### config.mk
export PLATFORM = ihp-sg13g2
export DESIGN_NAME = countdown_timer
export DESIGN_NICKNAME = d
export VERILOG_FILES = /design/src/rtl/countdown_pkg.sv /design/src/rtl/tick_prescaler.sv /design/src/rtl/countdown_timer.sv
export SDC_FILE = /design/constraint.sdc
export NUM_CORES = 1
export LEC_CHECK = 0
export BUFFER_PORTS_ARGS = -buffer_cell sg13g2_buf_2
export CAP_MARGIN = 40
export CORE_MARGIN = 22
export CORE_UTILIZATION = 54
export DETAILED_ROUTE_END_ITERATION = 10
export PLACE_DENSITY = 0.89
export SYNTH_ARGS = -nofsm -noshare
export SYNTH_HDL_FRONTEND = slang
export SYNTH_HIERARCHICAL = 1
export SYNTH_SLANG_ARGS = --single-unit
### constraint.sdc
create_clock -name clk -period 1.61 [get_ports clk]
set_clock_uncertainty 0.15 [all_clocks]
set_input_delay 0.322 -clock clk [delete_from_list [all_inputs] [get_ports clk]]
set_output_delay 0.322 -clock clk [all_outputs]
set_load 0.005 [all_outputs]
### src/rtl/countdown_pkg.sv
// rtl/countdown_pkg.sv - shared types and helpers for the countdown timer
package countdown_pkg;

    typedef enum logic [1:0] {
        IDLE  = 2'd0,
        RUN   = 2'd1,
        PAUSE = 2'd2,
        DONE  = 2'd3
    } cd_state_t;

    // Prescaler counter width; a divide-by-1 still gets a 1-bit counter.
    function automatic int presc_width(input int div);
        return (div <= 1) ? 1 : $clog2(div);
    endfunction

endpackage

### src/rtl/tick_prescaler.sv
// rtl/tick_prescaler.sv - divides enabled clock cycles down to a one-cycle tick
module tick_prescaler
    import countdown_pkg::*;
#(
    parameter int TICK_DIV = 1
) (
    input  logic clk,
    input  logic resetn,
    input  logic enable,
    input  logic clear,
    output logic tick
);

    generate
        if (TICK_DIV <= 1) begin : g_bypass
            logic unused_bits;
            assign unused_bits = ^{clk, resetn, clear};
            assign tick        = enable;
        end else begin : g_div
            localparam int W = presc_width(TICK_DIV);
            localparam logic [W-1:0] LAST = W'(TICK_DIV - 1);

            logic [W-1:0] cnt;

            // Counter only advances while enabled, so a pause keeps the phase.
            always_ff @(posedge clk or negedge resetn) begin
                if (!resetn) begin
                    cnt <= '0;
                end else if (clear) begin
                    cnt <= '0;
                end else if (enable) begin
                    cnt <= (cnt == LAST) ? '0 : cnt + 1'b1;
                end
            end

            assign tick = enable && (cnt == LAST);
        end
    endgenerate

endmodule

### src/rtl/countdown_timer.sv
// rtl/countdown_timer.sv - loadable countdown timer with pause, auto-reload and expiry pulse
module countdown_timer
    import countdown_pkg::*;
#(
    parameter int DATA_WIDTH = 16,
    parameter int MAX        = 99,
    parameter int TICK_DIV   = 1
) (
    input  logic                  clk,
    input  logic                  resetn,
    input  logic                  load,
    input  logic [DATA_WIDTH-1:0] load_value,
    input  logic                  start,
    input  logic                  stop,
    input  logic                  auto_reload,
    output logic [DATA_WIDTH-1:0] count,
    output logic                  running,
    output logic                  done,
    output logic                  expired
);

    localparam logic [DATA_WIDTH-1:0] MAX_V = DATA_WIDTH'(MAX);
    localparam logic [DATA_WIDTH-1:0] ONE   = DATA_WIDTH'(1);

    cd_state_t             state;
    cd_state_t             state_nxt;
    logic [DATA_WIDTH-1:0] reload;
    logic [DATA_WIDTH-1:0] load_sat;
    logic                  enable;
    logic                  tick;
    logic                  terminal;
    logic                  reload_ok;
    logic                  restart;

    assign load_sat  = (load_value > MAX_V) ? MAX_V : load_value;
    // load and stop both outrank the tick, so neither can coincide with an expiry.
    assign enable    = (state == RUN) && !load && !stop;
    assign terminal  = tick && (count == ONE);
    assign reload_ok = auto_reload && (reload != '0);
    assign restart   = (state == DONE) && start && !stop && !load && (reload != '0);

    tick_prescaler #(
        .TICK_DIV(TICK_DIV)
    ) u_prescaler (
        .clk   (clk),
        .resetn(resetn),
        .enable(enable),
        .clear (load),
        .tick  (tick)
    );

    always_ff @(posedge clk or negedge resetn) begin
        if (!resetn) begin
            state <= IDLE;
        end else begin
            state <= state_nxt;
        end
    end

    always_comb begin
        state_nxt = state;
        if (load) begin
            state_nxt = IDLE;
        end else begin
            case (state)
                IDLE, PAUSE: if (!stop && start && count != '0) state_nxt = RUN;
                RUN: begin
                    if (stop) begin
                        state_nxt = PAUSE;
                    end else if (terminal && !reload_ok) begin
                        state_nxt = DONE;
                    end
                end
                DONE:    if (restart) state_nxt = RUN;
                default: state_nxt = IDLE;
            endcase
        end
    end

    always_comb begin
        running = 1'b0;
        done    = 1'b0;
        case (state)
            RUN:     running = 1'b1;
            DONE:    done    = 1'b1;
            default: ;
        endcase
    end

    always_ff @(posedge clk or negedge resetn) begin
        if (!resetn) begin
            count  <= '0;
            reload <= '0;
        end else if (load) begin
            count  <= load_sat;
            reload <= load_sat;
        end else if (restart) begin
            count <= reload;
        end else if (tick) begin
            if (count == ONE) begin
                count <= reload_ok ? reload : '0;
            end else if (count > ONE) begin
                count <= count - ONE;
            end
        end
    end

    always_ff @(posedge clk or negedge resetn) begin
        if (!resetn) begin
            expired <= 1'b0;
        end else begin
            expired <= terminal;
        end
    end

endmodule
# Yosys cells after proc, flatten, opt, wreduce, memory -nomap -nowiden
# Index checks and enable logic that the tools add are counted.
[word_totals]
input_bits = 22
ff_bits = 35
out_inout_bits = 19
wordCells = 51
[op_classes]
addsub = 1
mux = 15
reduce_logical = 22
n_eq_ne = 7
magnitude_cmp = 2
[ops]
columns = ["cell", "n"]
rows = [
  ["$mux 16", 7],
  ["$reduce_bool 16->1", 2],
  ["$eq 16x1->1 const B", 1],
  ["$gt 16x1->1 const B", 1],
  ["$gt 16x7->1 const B", 1],
  ["$sub 16x1->16 const B", 1],
  ["$logic_and 1x1->1", 11],
  ["$mux 2", 5],
  ["$ne 3x3->1 const B", 2],
  ["$pmux 2 s3", 1],
  ["$eq 2x2->1 const B", 2],
  ["$ne 4x3->1 const B", 1],
  ["$reduce_bool 4->1", 1],
  ["$logic_not 1->1", 3],
  ["$reduce_and 3->1", 1],
  ["$reduce_bool 3->1", 1],
  ["$eq 2x1->1 const B", 1],
  ["$logic_not 2->1", 1],
  ["$mux 1", 2],
  ["$reduce_and 2->1", 1],
  ["$reduce_or 2->1", 1],
]

# Logic depth before layout (Yosys ltp)
# Gate-level depths: netlist (run 1).
[logic_depth]
ltp_word = 9
ltp_mapped = 8

# By module
# The synthesis (run 1) kept the hierarchy.
[modules_own_cells]
columns = ["module", "area_each_um2", "cells_each", "n_inst"]
rows = [
  ["countdown_timer", 2995.2, 191, 1],
  ["tick_prescaler", 7.3, 1, 1],
]

# Least setup slack after synthesis (run 1)
# No wires, ideal clock.
[synth_timing]
path_type = "input-to-reg"
startpoint = "input port stop"
endpoint = "register count[10]"
path_stages = 8
t_arrival_ns = 1.089
setup_time_ns = 0.123
required_time_ns = 1.337
slack_ns = 0.248
cell_sequence = "nor2_1 > and2_1 > buf_1 > nand3_1 > buf_2 > nor4_2 > xnor2_1 > nor2_1"
[synth_lines]
columns = ["element", "line", "text"]
rows = [
  ["start, declared", "countdown_timer.sv:14", "input logic stop,"],
  ["$logic_not 1->1", "countdown_timer.sv:37", "assign enable = (state == RUN) && !load && !stop;"],
  ["$logic_and 1x1->1", "countdown_timer.sv:37", ""],
  ["via enable", "countdown_timer.sv:29", "logic enable;"],
  ["$reduce_bool 3->1 (no line)", "--", ""],
  ["$reduce_and 2->1 (no line)", "--", ""],
  ["end signal, assigned", "countdown_timer.sv:95", "count <= load_sat;"],
  ["end signal, assigned", "countdown_timer.sv:98", "count <= reload;"],
  ["end signal, assigned", "countdown_timer.sv:101", "count <= reload_ok ? reload : '0;"],
  ["end, declared", "countdown_timer.sv:16", "output logic [DATA_WIDTH-1:0] count,"],
]
# The timed path passes the listed nets, and every way through them passes these cells.
# A chain may end at the register's enable or synchronous reset.

# Worst setup path after layout (run 1)
[layout_timing]
startpoint = "register count[5]"
endpoint = "register count[2]"
[layout_between]
elab_chain_len = 5
[layout_lines]
columns = ["element"]
rows = [
  ["branches (longest 5 deep; another with $gt 16x1->1)"],
]
# Parallel ways; which one is timed is not known. The select of a mux whose other input is x is not followed.

==> results of run 1 <==
## stage by stage
stage	cells	setup slack, ns
5_1_grt	249	0.0809
3_5_place_dp	242	0.102
6_report	249	0.173
2_1_floorplan	192	0.248
3_3_place_gp	242	0.115
4_1_cts	249	0.194
## worst min-delay path, cell delays in order, from the launching register on
cell	delay (ns)
dfrbpq_1	0.20
nand2_1	0.04
a21oi_1	0.03
## area by class of cell
type / count / area [µm²]
inverters: 10 / 54.4
repair buffers: 59 / 501
multi-input cells: 147 / 1570
flip-flops and latches: 26 / 1270
clock buffers: 5 / 72.6
clock inverters: 2 / 10.9
fillers: 270 / 1860
## logic make-up after synthesis
kind of cell,after synthesis,share of synthesized area (%)
buffers and inverters,19,5.32
AND/OR/NAND/NOR,97,33.7
XOR/XNOR,8,3.87
flip-flops,26,42.4
AO/OA/AOI/OAI,42,14.7
## power breakdown
group / switching, mW / internal (mW)
Sequential: 0.00774 / 0.861
Combinational: 0.0520 / 0.0377
Clock: 0.139 / 0.119
## per-layer routing
layer   routed length (µm)  vias up  GRT usage [%]  share of wire (%)
Metal1                   -      829              -                  -
Metal2                3220      730           15.8                 52
Metal3                2780       43           9.91                 45
Metal4                 204        0              0                3.3
Metal5                   0        -              0                  0
## final timing paths
path | endpoint | slack [ns] | cells after the start
setup / recovery | count[2] | 0.17 | 5
hold / removal | count[15] | 0.15 | 2
setup reg to reg | count[2] | 0.17 | 5
hold reg to reg | count[15] | 0.15 | 2
max in group asynchronous | reload[6] | 0.81 | 2
min in group asynchronous | reload[0] | 0.21 | 1
## registers in the layout, indices dropped and copies added, names as in the netlist
signal,flops
reload,7
expired,1
state,2
count,16
## cells in the final DEF (no fill, tap or decap), types with 3 or more instances in the layout
cell	n
buf_1	19
nor2_1	21
buf_4	5
or2_1	3
nand3b_1	3
a22oi_1	9
a21o_1	5
nor3_1	4
inv_1	12
nand4_1	5
and2_1	7
a221oi_1	4
nor3_2	3
xnor2_1	6
buf_2	40
o21ai_1	14
nand2_1	8
nor2b_1	10
nand3_1	13
nor4_1	5
dfrbpq_1	26
nor4_2	8
a21oi_1	9
==> flow_summary.ini, run 1 <==
[synthesis]
ys_warn_count = 4
synth_top_area_share_pct = 42.4
syn_nets = 214
ys_types = 32
yosysMostFrequentCell = dfrbpq_1
ys_top_cells_by_count = dfrbpq_1, nor2_1, o21ai_1
yosys_most_used_dff = dfrbpq_1
synth_area_leaders = dfrbpq_1, nor4_2, nor2_1
ys_seq_area_share_pct = 42.4
synth_cells = 192
yosysTopAreaCell = dfrbpq_1
ys_seq_elements = 26
syn_avg_cell_area_um2 = 15.6
syn_area_um2 = 3000

[routing]
drt_pre_antenna_iters = 4
viasPerCell = 6.43
dr_total_vias = 1602
wirelength_um = 6200
drcViolationCount = 0
avgRoutedWirePerCell_um = 24.9
drtAntennaViolNets = 0
dr.first_iter.drc_count = 144

[floorplanning]
die_width_um = 119
core_area_um2 = 5340
taps = 0
die-area_um2 = 14100
start_util_pct = 56.2
rows = 19
io_pins = 41
die_y_um = 119

[critical_path]
path_max_fanout = 7
worst_setup_path_start_kind = flip-flop
cp-end-kind = flip-flop
cp_slowest_stage_delay_ns = 0.31
cp.required_ns = 1.53
crit_start = count[5]
worstPathArrival_ns = 1.36
path_buf_inv = 0
cp_top_family = simple AND/OR/NAND/NOR gates
critPathKind = flip-flop to flip-flop
cp_slowest_cell = and4_2
crit_path_cell_trace = nor4_2 -> and4_2 -> nand3_1 -> a221oi_1 -> nand3b_1
r2r_start = count[5]

[clock_network]
holdBufCountCts = 0
clockBufferDepth = 2
clk_pin_slew_ns = 0.05
cts_setup_buffers = 0
cts_buffers = 5
cts_tree = done
cts-resized-gates = 0
clock_latency_ns = 0.20
htreeDepth = 2
clkSinkCount = 26
clock-root-buffer = buf_4

[placement]
place_hpwl_um = 5050
gp_congestion = 0.564
place.port_buffers = 40
place_area_um2 = 3400

[timing]
finalCritPeriodShare_pct = 89.3
min_period_ns = 1.44
holdWs_ns = 0.151
max_freq_mhz = 696
tightest_slew_ns = 0.309
fanout_violations = 0
rsz0062_at_grt = no
slew_headroom_pct = 87.7
setup_violations = 0
fin_setup_tns_ns = 0
drv_slew = 0
hold_viol = 0

[power]
irDropWorstVdd_mv = 4.01
fin_total_pwr_mw = 1.22
p_per_area_nw_per_um2 = 349
leakage_nw = 134

[grt]
grtUsageTotal_pct = 6.25
grt_remaining_overflow = 0
grt_pass1_wl_um = 9850
antenna_found_initial = 0
grt_max_degree = 9
grt_pass1_vias = 1547

[hold_path]
hold_class = flip-flop to flip-flop
hold_start = count[15]

[finish]
antenna_cells = 0
layout.nets = 271
final_area_um2 = 3480
area_growth_pct = 16.0
drive_gt1_share_pct = 24.1
final_core_util_pct = 65.2

[run]
maxCapViolCount = 0

[status]
status = finished clean
Note: power is estimated with default switching activity, not from simulation.
==> inputs of run 2 (changes only) <==
--- a/config.mk
+++ b/config.mk
@@ -9,8 +9,9 @@
 export CAP_MARGIN = 40
 export CORE_MARGIN = 22
 export CORE_UTILIZATION = 54
+export CTS_CLUSTER_DIAMETER = 50
 export DETAILED_ROUTE_END_ITERATION = 10
-export PLACE_DENSITY = 0.89
+export PLACE_DENSITY = 0.8
 export SYNTH_ARGS = -nofsm -noshare
 export SYNTH_HDL_FRONTEND = slang
 export SYNTH_HIERARCHICAL = 1
==> run 2 against run 1 <==
Effect of this change: via count shrank 4.3%; count of clock-buffer cells in the layout unchanged; utilization decreased by 0.37 points; critical path type unchanged.
==> flow_summary.ini, run 2 (synthesized netlist as in run 1, its figures left out) <==
[status]
status = finished clean

[floorplanning]
die-area_um2 = 14100
rows = 19
start_util_pct = 56.2
io_pins = 41
core_area_um2 = 5340
die_width_um = 119
taps = 0
die_y_um = 119

[critical_path]
cp.required_ns = 1.53
crit_start = count[5]
critPathKind = flip-flop to flip-flop
worstPathArrival_ns = 1.42
cp-end-kind = flip-flop
path_max_fanout = 8
worstReg2RegEnd = count[2]
r2r_start = count[5]
rr_worst_depth = 5
regToRegSetupSlack_ns = 0.12
worst_setup_path_start_kind = flip-flop

[power]
irDropWorstVdd_mv = 2.39
p_int_mw = 1.02
power.switching_uw = 191
leakage_nw = 131
comb_power_share_pct = 7.2
p_clk_share_pct = 20.8
switching_share_pct = 15.8
seq_power_share_pct = 72.0
p_per_area_nw_per_um2 = 349

[routing]
drcViolationCount = 0
viasPerCell = 6.23
avgRoutedWirePerCell_um = 25.1
drt_pre_antenna_iters = 4
highest_layer = Metal4
wl_metal2_um = 3140
dr_wl_metal3_um = 2830
drtAntennaViolNets = 0
dr.first_iter.drc_count = 90
dr_total_vias = 1533
wirelength_um = 6170
routed-wl-metal4_um = 194

[timing]
fanout_violations = 0
slew_headroom_pct = 85.1
fin_setup_tns_ns = 0
hold_viol = 0
max_freq_mhz = 670
rsz0062_at_grt = no
setup_violations = 0
tightest_slew_ns = 0.373
drv_slew = 0
min_period_ns = 1.49
finalCritPeriodShare_pct = 92.7
setup_slack_ns = 0.118

[finish]
largest_register_ffs = 16
antenna_cells = 0
regMostFlops = count
final_core_util_pct = 64.8
final_common_cell = buf_2
area_growth_pct = 15.3
final_area_um2 = 3460
final_cell_mix = buf_2, dfrbpq_1, nor2_1
final_cells = 246
top_regs = count: 16 flops, reload: 7 flops, state: 2 flops
drive_gt1_share_pct = 24.8
layout.nets = 268

[run]
maxCapViolCount = 0

[clock_network]
clkSinkCount = 26
cts_setup_buffers = 0
clk_pin_slew_ns = 0.05
clock_latency_ns = 0.20
holdBufCountCts = 0
htreeDepth = 2
clock-root-buffer = buf_4
cts-resized-gates = 0
cts_buffers = 5
clockBufferDepth = 2
cts_tree = done

[placement]
place_area_um2 = 3380
place_hpwl_um = 5150
gp_congestion = 0.545
place.port_buffers = 40
pre_cts_ws_ns = 0.100
dp_cells = 239

[hold_path]
hold_start = load_value[0]
holdPathStages = 3
holdPathEnd = reload[0]
hold_class = input pin to flip-flop

[grt]
grtUsageTotal_pct = 6.26
grt_pass1_wl_um = 9840
grt_pass1_vias = 1569
grt_remaining_overflow = 0
grt_max_degree = 9
antenna_found_initial = 0
## run 2: cell types whose count changed in the layout (fill, tap and decap cells not counted)
cell	change
buf_2	+1
buf_1	-4
## run 2: worst max path at each step
stage,end,cells after the start
floorplan,count[10],8
global placement,count[4],6
detailed placement,count[14],8
CTS,count[2],5
global route,count[6],5
finish,count[2],5
## run 2: cell type report
cell class | instances | area [µm²]
clock buffers | 5 | 72.6
clock inverters | 2 | 10.9
flip-flops and latches | 26 | 1270
fillers | 291 | 1880
multi-input cells | 147 | 1570
inverters | 10 | 54.4
repair buffers | 56 | 481
## run 2: stage by stage
stage | hold WS [ns] | power, mW
finish | 0.147 | 1.21
global route | 0.144 | 1.25
CTS | 0.146 | 1.22
detailed placement | 0.158 | 0.968
global placement | 0.142 | 0.967
floorplan | 0.127 | 0.923
## run 2: worst max-delay path, stage by stage, from the launching register on
cell and delay [ns]:
dfrbpq_1 0.22, nor4_2 0.35, and4_2 0.31, nand3_1 0.10, a221oi_1 0.14, nand3b_1 0.10
## run 2: power by group through the flow
stage / sequential [mW] / combinational [mW] / clock [mW]
after floorplan: 0.879 / 0.0436 / 0
after global placement: 0.881 / 0.0862 / 0
after detailed placement: 0.881 / 0.0871 / 0
after CTS: 0.869 / 0.0873 / 0.260
after global routing: 0.870 / 0.0970 / 0.280
final: 0.870 / 0.0871 / 0.251
## run 2: layer usage
metal	global-route usage, %	up-vias
Metal1	-	824
Metal2	15.6	671
Metal3	10.1	38
Metal4	0	0
Metal5	0	-
==> inputs of run 3 (changes only) <==
--- a/config.mk
+++ b/config.mk
@@ -6,12 +6,12 @@
 export NUM_CORES = 1
 export LEC_CHECK = 0
 export BUFFER_PORTS_ARGS = -buffer_cell sg13g2_buf_2
-export CAP_MARGIN = 40
-export CORE_MARGIN = 22
+export CAP_MARGIN = 20
+export CORE_MARGIN = 20
 export CORE_UTILIZATION = 54
 export CTS_CLUSTER_DIAMETER = 50
 export DETAILED_ROUTE_END_ITERATION = 10
-export PLACE_DENSITY = 0.8
+export PLACE_DENSITY = 0.9
 export SYNTH_ARGS = -nofsm -noshare
 export SYNTH_HDL_FRONTEND = slang
 export SYNTH_HIERARCHICAL = 1
==> run 3 against run 2 <==
Effect of this change: count of clock-buffer cells in the layout did not move; final area hardly changed; global-route usage up 0.73 points; total power grew 0.92%; sequential share of layout area barely moved; critical path type unchanged; largest cell class unchanged; register-to-register slack better by 0.02 ns; critical path depth rose by 1; first-iteration DRC count up 23%; die area is 6.6% lower; non-clock buffer count is the same.
==> flow_summary.ini, run 3 (synthesized netlist as in run 1, its figures left out) <==
[placement]
gp_congestion = 0.566
place.port_buffers = 40
place_hpwl_um = 5070

[finish]
final_common_cell = buf_2
top_regs = count: 16 flops, reload: 7 flops, state: 2 flops
regMostFlops = count
largest_register_ffs = 16
antenna_cells = 0
final_cell_mix = buf_2, dfrbpq_1, nor2_1
final_core_util_pct = 64.8
area_growth_pct = 15.3
layout.nets = 268
drive_gt1_share_pct = 25.2

[clock_network]
cts_buffers = 5
cts_setup_buffers = 0
clkSinkCount = 26
clock_latency_ns = 0.20
clk_pin_slew_ns = 0.06
htreeDepth = 2
clock-root-buffer = buf_4
clockBufferDepth = 2
holdBufCountCts = 0
cts-resized-gates = 0
cts_tree = done

[critical_path]
r2r_start = count[14]
crit_start = count[14]
worstPathArrival_ns = 1.38
critPathKind = flip-flop to flip-flop
path_max_fanout = 5
crit_path_cell_trace = nor4_2 -> nand4_1 -> buf_1 -> nor3_2 -> o21ai_1 -> a22oi_1
worst_setup_path_start_kind = flip-flop
regToRegSetupSlack_ns = 0.14
cp.required_ns = 1.52
cp_slowest_cell = nor4_2
cp-end-kind = flip-flop
cp_slowest_stage_delay_ns = 0.25

[floorplanning]
die_y_um = 115
core_area_um2 = 5340
taps = 0
die_width_um = 115
rows = 19
io_pins = 41
die-area_um2 = 13100
start_util_pct = 56.2

[routing]
viasPerCell = 6.54
dr_total_vias = 1610
wirelength_um = 6330
drtAntennaViolNets = 0
avgRoutedWirePerCell_um = 25.7
dr.first_iter.drc_count = 111
drcViolationCount = 0
drt_pre_antenna_iters = 4

[grt]
grt_pass1_wl_um = 9990
grtUsageTotal_pct = 6.99
grt_pass1_vias = 1573
antenna_found_initial = 0
grt_remaining_overflow = 0
grt_max_degree = 9

[timing]
max_freq_mhz = 679
finalCritPeriodShare_pct = 91.4
setup_violations = 0
drv_slew = 0
fin_setup_tns_ns = 0
hold_viol = 0
rsz0062_at_grt = no
fanout_violations = 0
min_period_ns = 1.47
slew_headroom_pct = 89.7
tightest_slew_ns = 0.258

[power]
p_per_area_nw_per_um2 = 352
irDropWorstVdd_mv = 2.94
leakage_nw = 132

[hold_path]
hold_start = load_value[2]
hold_class = input pin to flip-flop

[status]
status = finished clean

[run]
maxCapViolCount = 0
==> run 3: cell count changes in the layout (fill, tap and decap cells not counted) <==
cell	delta
buf_1	-1
buf_2	+1
==> run 3: worst max-delay path: cells and delay by family (launching register included) <==
kind,cells,cell delay (ns)
and+or+nand+nor,3,0.61
DFF,1,0.23
AOI/OAI and AO/OA,2,0.19
buffers and inverters,1,0.15
==> run 3: power breakdown <==
| part | internal, mW | switching, mW |
|---|---|---|
| clock | 0.119 | 0.141 |
| sequential | 0.861 | 0.00733 |
| combinational | 0.0384 | 0.0532 |
==> run 3: final cells by class <==
class / count / area (µm²)
Fill cell: 278 / 1880
Multi-Input combinational cell: 147 / 1570
Sequential cell: 26 / 1270
Timing Repair Buffer: 56 / 483
Clock buffer: 5 / 72.6
Inverter: 10 / 54.4
Clock inverter: 2 / 10.9
==> run 3: final timing paths <==
kind / to / cells after the start
setup / recovery: count[0] / 6
hold / removal: reload[2] / 3
setup reg to reg: count[0] / 6
hold reg to reg: count[15] / 2
max in group asynchronous: reload[3] / 2
min in group asynchronous: count[14] / 1
==> run 3: stage by stage <==
| stage | worst slack [ns] | hold slack (ns) | area (µm²) | power (mW) | std cells |
|---|---|---|---|---|---|
| 4_1_cts | 0.165 | 0.139 | 3460 | 1.22 | 246 |
| 6_report | 0.138 | 0.142 | 3460 | 1.22 | 246 |
| 5_1_grt | 0.0630 | 0.141 | 3460 | 1.26 | 246 |
| 3_3_place_gp | 0.148 | 0.138 | 3380 | 0.967 | 239 |
| 2_1_floorplan | 0.248 | 0.127 | 3000 | 0.923 | 192 |
| 3_5_place_dp | 0.113 | 0.137 | 3380 | 0.971 | 239 |
==> run 3: routing by layer <==
metal,track usage (%),wire length [µm]
Metal5,0,0
Metal4,0,328
Metal3,10.2,2740
Metal2,18.9,3260
